### src/rtl/snoop_bus_arbiter_pkg.sv
// rtl/snoop_bus_arbiter_pkg.sv - op codes and FSM state encodings shared by the snoop bus arbiter
package snoop_bus_arbiter_pkg;

    // Op codes are the per-cache MSI controller's CDB output codes, reused unchanged on the bus.
    localparam logic [1:0] OP_RMISS = 2'b00;
    localparam logic [1:0] OP_INV   = 2'b01;
    localparam logic [1:0] OP_WMISS = 2'b10;
    localparam logic [1:0] OP_NULL  = 2'b11;

    typedef enum logic [2:0] {
        ST_IDLE  = 3'd0,
        ST_BCAST = 3'd1,
        ST_SNOOP = 3'd2,
        ST_WB    = 3'd3,
        ST_MEM   = 3'd4,
        ST_DONE  = 3'd5
    } arb_state_e;

    function automatic logic op_is_live(input logic [1:0] op);
        return op != OP_NULL;
    endfunction

endpackage

### src/rtl/snoop_bus_arbiter_rr.sv
// rtl/snoop_bus_arbiter_rr.sv - N-way round-robin picker: request vector to one-hot grant and index
module snoop_bus_arbiter_rr #(
    parameter int N     = 4,
    parameter int IDX_W = 2
) (
    input  logic             clock_i,
    input  logic             reset_i,
    input  logic [N-1:0]     req_i,
    input  logic             accept_i,
    output logic [N-1:0]     gnt_o,
    output logic [IDX_W-1:0] idx_o,
    output logic             valid_o
);

    logic [IDX_W-1:0] ptr_q, ptr_d;
    logic             hi_found, lo_found;
    logic [IDX_W-1:0] hi_idx, lo_idx;

    // Lowest requester at or above the pointer wins; otherwise wrap to the lowest requester overall.
    always_comb begin
        hi_found = 1'b0;
        hi_idx   = '0;
        lo_found = 1'b0;
        lo_idx   = '0;
        for (int i = N - 1; i >= 0; i--) begin
            if (req_i[i]) begin
                lo_found = 1'b1;
                lo_idx   = IDX_W'(i);
                if (IDX_W'(i) >= ptr_q) begin
                    hi_found = 1'b1;
                    hi_idx   = IDX_W'(i);
                end
            end
        end
        valid_o = lo_found;
        idx_o   = hi_found ? hi_idx : lo_idx;
        gnt_o   = valid_o ? (N'(1) << idx_o) : '0;
    end

    always_comb begin
        ptr_d = ptr_q;
        if (valid_o && accept_i) begin
            ptr_d = (idx_o == IDX_W'(N - 1)) ? '0 : idx_o + IDX_W'(1);
        end
    end

    always_ff @(posedge clock_i) begin
        if (reset_i) begin
            ptr_q <= '0;
        end else begin
            ptr_q <= ptr_d;
        end
    end

endmodule

### src/rtl/snoop_bus_arbiter.sv
// rtl/snoop_bus_arbiter.sv - snooping coherence bus arbiter with writeback/fill sequencing
// Optional memory-wait watchdog enabled by defining ARB_TIMEOUT_EN.
module snoop_bus_arbiter
    import snoop_bus_arbiter_pkg::*;
#(
    parameter int N_CACHES = 4,
    parameter int ADDR_W   = 8,
    parameter int SRC_W    = 2,
    parameter int TIMEOUT  = 16
) (
    input  logic                         clock_i,
    input  logic                         reset_i,
    input  logic [N_CACHES-1:0]          req_i,
    input  logic [2*N_CACHES-1:0]        req_op_i,
    input  logic [ADDR_W*N_CACHES-1:0]   req_addr_i,
    input  logic [N_CACHES-1:0]          snoop_wb_i,
    input  logic                         mem_ack_i,
    output logic [N_CACHES-1:0]          grant_o,
    output logic                         bus_valid_o,
    output logic [1:0]                   bus_op_o,
    output logic [ADDR_W-1:0]            bus_addr_o,
    output logic [SRC_W-1:0]             bus_src_o,
    output logic                         mem_req_o,
    output logic                         mem_we_o,
    output logic [N_CACHES-1:0]          done_o,
    output logic                         busy_o,
    output logic                         err_o
);

    if (SRC_W != $clog2(N_CACHES)) begin : g_bad_src_w
        $error("SRC_W must equal clog2(N_CACHES)");
    end
    if (TIMEOUT < 1) begin : g_bad_timeout
        $error("TIMEOUT must be at least 1");
    end

    arb_state_e          state_q, state_d;
    logic [SRC_W-1:0]    src_q, src_d;
    logic [1:0]          op_q, op_d;
    logic [ADDR_W-1:0]   addr_q, addr_d;

    logic [N_CACHES-1:0] eligible;
    logic [N_CACHES-1:0] rr_gnt;
    logic [SRC_W-1:0]    rr_idx;
    logic                rr_valid;
    logic                rr_accept;
    logic [N_CACHES-1:0] owner_mask;
    logic [N_CACHES-1:0] other_wb;

`ifdef ARB_TIMEOUT_EN
    localparam int CNT_W = $clog2(TIMEOUT + 1);
    logic [CNT_W-1:0] cnt_q, cnt_d;
    logic             timed_out_q, timed_out_d;
`endif

    always_comb begin
        eligible = '0;
        for (int i = 0; i < N_CACHES; i++) begin
            eligible[i] = req_i[i] && op_is_live(req_op_i[2*i +: 2]);
        end
    end

    snoop_bus_arbiter_rr #(
        .N     (N_CACHES),
        .IDX_W (SRC_W)
    ) u_rr (
        .clock_i  (clock_i),
        .reset_i  (reset_i),
        .req_i    (eligible),
        .accept_i (rr_accept),
        .gnt_o    (rr_gnt),
        .idx_o    (rr_idx),
        .valid_o  (rr_valid)
    );

    assign owner_mask = N_CACHES'(1) << src_q;
    // The owner's own snoop response never counts as a remote writeback.
    assign other_wb   = snoop_wb_i & ~owner_mask;

    always_comb begin
        state_d   = state_q;
        src_d     = src_q;
        op_d      = op_q;
        addr_d    = addr_q;
        rr_accept = 1'b0;
`ifdef ARB_TIMEOUT_EN
        cnt_d       = cnt_q;
        timed_out_d = timed_out_q;
`endif
        unique case (state_q)
            ST_IDLE: begin
                if (rr_valid) begin
                    rr_accept = 1'b1;
                    src_d     = rr_idx;
                    for (int i = 0; i < N_CACHES; i++) begin
                        if (rr_gnt[i]) begin
                            op_d   = req_op_i[2*i +: 2];
                            addr_d = req_addr_i[ADDR_W*i +: ADDR_W];
                        end
                    end
                    state_d = ST_BCAST;
                end
            end
            ST_BCAST: state_d = ST_SNOOP;
            ST_SNOOP: begin
                if (|other_wb) begin
                    state_d = ST_WB;
                end else if (op_q == OP_INV) begin
                    state_d = ST_DONE;
                end else begin
                    state_d = ST_MEM;
                end
`ifdef ARB_TIMEOUT_EN
                cnt_d = '0;
`endif
            end
            ST_WB: begin
                if (mem_ack_i) begin
                    state_d = (op_q == OP_INV) ? ST_DONE : ST_MEM;
`ifdef ARB_TIMEOUT_EN
                    cnt_d = '0;
                end else if (cnt_q == CNT_W'(TIMEOUT - 1)) begin
                    state_d     = ST_DONE;
                    timed_out_d = 1'b1;
                end else begin
                    cnt_d = cnt_q + CNT_W'(1);
`endif
                end
            end
            ST_MEM: begin
                if (mem_ack_i) begin
                    state_d = ST_DONE;
`ifdef ARB_TIMEOUT_EN
                end else if (cnt_q == CNT_W'(TIMEOUT - 1)) begin
                    state_d     = ST_DONE;
                    timed_out_d = 1'b1;
                end else begin
                    cnt_d = cnt_q + CNT_W'(1);
`endif
                end
            end
            ST_DONE: begin
                state_d = ST_IDLE;
`ifdef ARB_TIMEOUT_EN
                timed_out_d = 1'b0;
`endif
            end
            default: state_d = ST_IDLE;
        endcase
    end

    always_ff @(posedge clock_i) begin
        if (reset_i) begin
            state_q <= ST_IDLE;
            src_q   <= '0;
            op_q    <= OP_NULL;
            addr_q  <= '0;
        end else begin
            state_q <= state_d;
            src_q   <= src_d;
            op_q    <= op_d;
            addr_q  <= addr_d;
        end
    end

`ifdef ARB_TIMEOUT_EN
    always_ff @(posedge clock_i) begin
        if (reset_i) begin
            cnt_q       <= '0;
            timed_out_q <= 1'b0;
        end else begin
            cnt_q       <= cnt_d;
            timed_out_q <= timed_out_d;
        end
    end

    assign err_o = (state_q == ST_DONE) && timed_out_q;
`else
    assign err_o = 1'b0;
`endif

    assign busy_o      = (state_q != ST_IDLE);
    assign grant_o     = busy_o ? owner_mask : '0;
    assign bus_valid_o = (state_q == ST_BCAST);
    assign bus_op_o    = bus_valid_o ? op_q : OP_NULL;
    assign bus_addr_o  = addr_q;
    assign bus_src_o   = src_q;
    assign mem_req_o   = (state_q == ST_WB) || (state_q == ST_MEM);
    assign mem_we_o    = (state_q == ST_WB);
    assign done_o      = (state_q == ST_DONE) ? owner_mask : '0;

    a_single_wb: assert property (@(posedge clock_i) disable iff (reset_i)
        (state_q == ST_SNOOP) |-> ($countones(other_wb) <= 1));

endmodule

### config.mk
export PLATFORM = ihp-sg13g2
export DESIGN_NAME = snoop_bus_arbiter
export DESIGN_NICKNAME = d
export VERILOG_FILES = /design/src/rtl/snoop_bus_arbiter_pkg.sv /design/src/rtl/snoop_bus_arbiter_rr.sv /design/src/rtl/snoop_bus_arbiter.sv
export SDC_FILE = /design/constraint.sdc
export NUM_CORES = 1
export LEC_CHECK = 0
export ABC_AREA = 0
export BUFFER_PORTS_ARGS = -buffer_cell sg13g2_buf_1
export CORE_MARGIN = 17
export CORE_UTILIZATION = 50
export DETAILED_ROUTE_END_ITERATION = 12
export HOLD_SLACK_MARGIN = 0.1
export PLACE_DENSITY = 0.82
export SLEW_MARGIN = 30
export SYNTH_ARGS = -nofsm -noshare
export SYNTH_HDL_FRONTEND = slang
export SYNTH_SLANG_ARGS = --single-unit
### constraint.sdc
create_clock -name clock_i -period 2.3 [get_ports clock_i]
set_input_delay 0.46 -clock clock_i [delete_from_list [all_inputs] [get_ports clock_i]]
set_output_delay 0.46 -clock clock_i [all_outputs]
set_load 0.01 [all_outputs]
==> results.toml, run 1 <==
[status]
outcome = "finished, final reports clean"

[sta]
max-slew-margin-rel_pct = 87.5
clock_skew_ns = 0.00531
rsz0062_at_grt = "no"
drv_fanout = 0
hold_viol = 0
worst_pin_slew_ns = 0.313
min_period_ns = 1.58
drv_slew = 0
timing.fmax_mhz = 631
layout_worst_path_cycle_share_pct = 68.9
hold_ws_ns = 0.311
fin_tns_setup_ns = 0
finalSetupViolations = 0

[detailed_routing]
routed_wl_um = 6520
viasPerCell = 5.53
wl_metal2_um = 3420
first_pass_iters = 4
drc = 0
wl_per_cell_um = 20.3
top_layer = "Metal4"
wl_metal3_um = 2870
num_vias = 1776
drt-initial-drc-count = 98
postRouteAntennaNets = 0
wl_metal4_um = 231

[synth]
synth_area_um2 = 2710
syn_area_per_cell_um2 = 12.4
synth-seq-area-share_pct = 30.8
syn_inst = 218
synth_cell_types = 30
synth_top_area_share_pct = 30.8
ys_warn_count = 1
synth.area.top_cells = "dfrbpq_1, and3_1, o21ai_1, a21oi_1, nand3_1"
synth.largest_area_cell = "dfrbpq_1"
synth-seq-cells = 17

[power_and_ir_drop]
p_leak_nw = 103
power_mw = 1.16
vdd_drop_max_mv = 2.04
pwr_density_cell_nw_per_um2 = 337

[clock_tree]
post-cts-setup-buffer-count = 0
clockBufferDepth = 2
cts.sinks = 17
ctsResizeCount = 0
numCtsBuffers = 5
cts-root-buf = "buf_4"
clk_latency_ns = 0.19
cts_tree = "done"
cts_hold_buf = 0
clk_pin_slew_ns = 0.04
htreeDepth = 2

[floorplan]
fp.dieW_um = 108
nWellTaps = 0
start_util_pct = 54.5
placementRows = 18
dieArea_um2 = 11600
ios = 76
core_um2 = 4960
die_y_um = 108

[cells_and_area]
fillers = 283
area_growth_pct = 27.7
post-route-util_pct = 69.6
diodes = 0
layoutNonFillerInstCount = 321
layout_common_cells = "buf_1, inv_1, o21ai_1"
layout.nets = 371
multi_input_area_um2 = 1580
drive_gt1_share_pct = 3.12
final_common_cell = "buf_1"
register_area_um2 = 833

[worst_setup_path]
crit_path_end_kind = "flip-flop"
start_kind = "input pin"
path_max_fanout = 8
arrival_ns = 1.65
worst_ep_required_time_ns = 2.37
path_class = "in2reg"

[job]
drv_cap = 0

[global_route]
grt_antenna_before_repair = 0
grt_pass1_vias = 1762
grt_max_degree = 9
grt_pass1_wl_um = 10200
grtUsageTotal_pct = 8.03
grt-ovfl-total = 0

[placement]
dp_hpwl_um = 5650
port_buffers = 74
gp_congestion = 0.564
placedCellCount = 313

[hold_path]
holdCritPathClass = "reg2reg"
==> critical path, stage by stage <==
cell      delay, ns
buf_1          0.09
and2_1         0.09
a221oi_1       0.14
a21o_1         0.22
buf_1          0.18
buf_1          0.18
a21oi_1        0.10
o21ai_1        0.11
nand3_1        0.08
==> state kept, by name, indices dropped and copies added, names as in the netlist <==
name and count:
bus_src_o 2, u_rr.ptr_q 2, state_q 3, op_q 2, bus_addr_o 8
==> final timing paths <==
path	start	slack [ns]	cells after the start	to
worst min register to register	bus_src_o[0]	0.31	2	bus_src_o[0]
worst max-delay path	req_i[1]	0.72	9	bus_addr_o[0]
worst min-delay path	bus_src_o[0]	0.31	2	bus_src_o[0]
worst max register to register	state_q[2]	0.83	7	bus_addr_o[7]
==> cell families after synthesis <==
family                 synth area share, %
other                                0.537
AO/OA/AOI/OAI                         23.9
buffers and inverters                 10.3
multiplexers                         0.671
XOR/XNOR                             0.537
flip-flops                            30.8
AND/OR/NAND/NOR                       33.2
==> per-stage QoR <==
step	setup slack, ns	area [um^2]
final	0.716	3450
after CTS	0.742	3450
after detailed placement	0.539	3370
after global placement	0.553	3370
after global routing	0.628	3450
after floorplan	0.915	2820
==> cells in the mapped netlist <==
| library cell | n |
|---|---|
| inv_2 | 1 |
| nor4_2 | 1 |
| nand2_1 | 13 |
| nand2_2 | 1 |
| dfrbpq_1 | 17 |
| nand3_1 | 21 |
| nor3_2 | 1 |
| buf_2 | 7 |
| a21o_1 | 2 |
| buf_8 | 1 |
| nand4_1 | 1 |
| tielo | 1 |
| a22oi_1 | 6 |
| o21ai_1 | 24 |
| a221oi_1 | 8 |
| and4_1 | 1 |
| tiehi | 1 |
| buf_1 | 6 |
| nor2_1 | 9 |
| and2_1 | 10 |
| a21oi_1 | 23 |
| nor2b_1 | 3 |
| nor3_1 | 6 |
| nor4_1 | 3 |
| a21oi_2 | 1 |
| inv_1 | 26 |
| xnor2_1 | 1 |
| and3_1 | 19 |
| nand2b_1 | 3 |
| mux2_1 | 1 |
==> report_power, final <==
group / total [mW] / switching, mW / internal, mW
Sequential: 0.556 / 0.0374 / 0.519
Combinational: 0.450 / 0.275 / 0.175
Clock: 0.157 / 0.0732 / 0.0837
Total: 1.16 / 0.386 / 0.777
==> per-layer routing <==
layer	vias to the layer above	track usage [%]
Metal4	0	0
Metal5	-	0
Metal1	961	-
Metal3	41	12.2
Metal2	774	21.0
==> cell type report <==
type	instances	share of cell area [%]
clock buffer	5	2.10
clock inverter	3	0.473
inverter	27	4.31
multi-input combinational	158	45.7
sequential	17	24.1
tie	18	3.78
timing repair buffer	93	19.5
Power figures use the tool's default switching activity.
==> run 2, diff against run 1 <==
==> constraint.sdc (replaced) <==
create_clock -name clock_i -period 1.5 [get_ports clock_i]
set_input_delay 0.3 -clock clock_i [delete_from_list [all_inputs] [get_ports clock_i]]
set_output_delay 0.3 -clock clock_i [all_outputs]
set_load 0.01 [all_outputs]
==> results.toml, run 2 (same netlist as run 1, synthesis figures left out) <==
[global_route]
grt_pass1_vias = 1768
grt_antenna_before_repair = 0
metal4_usage_pct = 0.0852
grt-ovfl-total = 0
grt_pass1_wl_um = 10200
metal2_usage_pct = 20.8
grt_max_degree = 9
use_metal3_pct = 12.4
grtUsageTotal_pct = 8.07
busiest_layer = "Metal2"

[floorplan]
nWellTaps = 0
die_y_um = 108
start_util_pct = 54.5
fp.dieW_um = 108
ios = 76
dieArea_um2 = 11600
placementRows = 18
core_um2 = 4960

[sta]
drv_slew = 0
rsz0062_at_grt = "no"
timing.fmax_mhz = 773
hold_viol = 0
max-slew-margin-rel_pct = 89.9
clock_skew_ns = 0.00540
worst_pin_slew_ns = 0.253
finalWorstSetupSlack_ns = 0.207
min_period_ns = 1.29
fin_tns_setup_ns = 0
drv_fanout = 0
hold_ws_ns = 0.308
layout_worst_path_cycle_share_pct = 86.2
finalSetupViolations = 0

[clock_tree]
post-cts-setup-buffer-count = 0
ctsResizeCount = 0
numCtsBuffers = 5
cts_hold_buf = 0
cts-root-buf = "buf_4"
cts_tree = "done"
clk_latency_ns = 0.19
clk_pin_slew_ns = 0.04
cts.sinks = 17
clockBufferDepth = 2
htreeDepth = 2

[worst_setup_path]
crit_path_end_kind = "flip-flop"
r2r_start = "u_rr.ptr_q[0]"
start_kind = "input pin"
crit_family = "simple AND/OR/NAND/NOR gates"
path_cells = "buf_1, nand2_1, and2_1, o21ai_1, buf_1, nand2_1, a22oi_1, a221oi_1"
timing.critical_path.buf_inv = 2
regToRegEndpoint = "bus_addr_o[1]"
slowest_delay_ns = 0.21
ff2ff_setup_slack_ns = 0.23
path_max_fanout = 8
path_class = "in2reg"
r2r_cells = 8
arrival_ns = 1.35
worst_ep_required_time_ns = 1.56
crit_slowest_cell = "nand2_1"

[detailed_routing]
wl_metal4_um = 200
wl_metal3_um = 2900
wl_metal2_um = 3460
routed_wl_um = 6560
first_pass_iters = 5
viasPerCell = 5.34
drt-initial-drc-count = 65
wl_per_cell_um = 20.2
num_vias = 1736
postRouteAntennaNets = 0
drc = 0

[power_and_ir_drop]
vdd_drop_max_mv = 4.67
comb_power_share_pct = 39.1
pwr_density_cell_nw_per_um2 = 517
power.internal_mw = 1.21
clockPowerShare_pct = 13.7
swShare_pct = 33.2
p_leak_nw = 101
power.switching_uw = 604
p_seq_share_pct = 47.2

[cells_and_area]
area_growth_pct = 29.8
design_area_um2 = 3510
largest_reg_flops = 8
drive_gt1_share_pct = 4.62
layout.nets = 375
final_common_cell = "buf_1"
diodes = 0
layout_common_cells = "buf_1, inv_1, o21ai_1"

[hold_path]
min_from = "bus_addr_o[2]"
whs_path_depth = 2
hold_end = "bus_addr_o[2]"
holdCritPathClass = "reg2reg"

[placement]
port_buffers = 74
place_ws_ns = 0.0202
placed_area_um2 = 3420
dp_hpwl_um = 5570
gp_congestion = 0.571

[job]
drv_cap = 0

[status]
outcome = "finished, final reports clean"
[run 2: area by class of cell]
class,count,area [um^2]
Sequential cell,17,833
Clock inverter,3,16.3
Tie cell,18,131
Inverter,27,149
Timing Repair Buffer,97,733
Clock buffer,5,72.6
Multi-Input combinational cell,158,1580
Fill cell,282,1450
[run 2: worst max-delay path by stage]
stage          cells after the start  slack (ns)         from            end
6_report                           8        0.21  req_op_i[0]        op_q[1]
5_1_grt                            9        0.11  req_op_i[1]  bus_addr_o[2]
4_1_cts                            4        0.23   state_q[0]      done_o[0]
3_5_place_dp                       9        0.02  req_op_i[0]  bus_addr_o[5]
3_3_place_gp                       9        0.08     req_i[1]  bus_addr_o[5]
2_1_floorplan                      5        0.28  req_op_i[7]        op_q[0]
[run 2: worst min-delay path, cell delays in order (launching register included)]
cell and delay [ns]:
dfrbpq_1 0.18, nand3_1 0.04, nand3_1 0.05
[run 2: per-layer routing]
layer	vias to the layer above	part of all wire, %
Metal1	972	-
Metal5	-	0
Metal3	48	44
Metal2	716	53
Metal4	0	3.1
[run 2: power by group through the flow]
stage | sequential (mW) | combinational, mW | clock [mW]
2_1_floorplan | 0.871 | 0.465 | 0
3_3_place_gp | 0.861 | 0.701 | 0
3_5_place_dp | 0.866 | 0.712 | 0
4_1_cts | 0.857 | 0.716 | 0.255
5_1_grt | 0.869 | 0.797 | 0.281
6_report | 0.858 | 0.711 | 0.249
[run 2: stage by stage]
step                      utilization [%]  power, mW  std cells
after floorplan                         -       1.34        234
after global placement               69.0       1.56        317
after detailed placement             69.0       1.58        317
after CTS                            70.8       1.83        325
after global routing                 70.8       1.95        325
final                                70.8       1.82        325
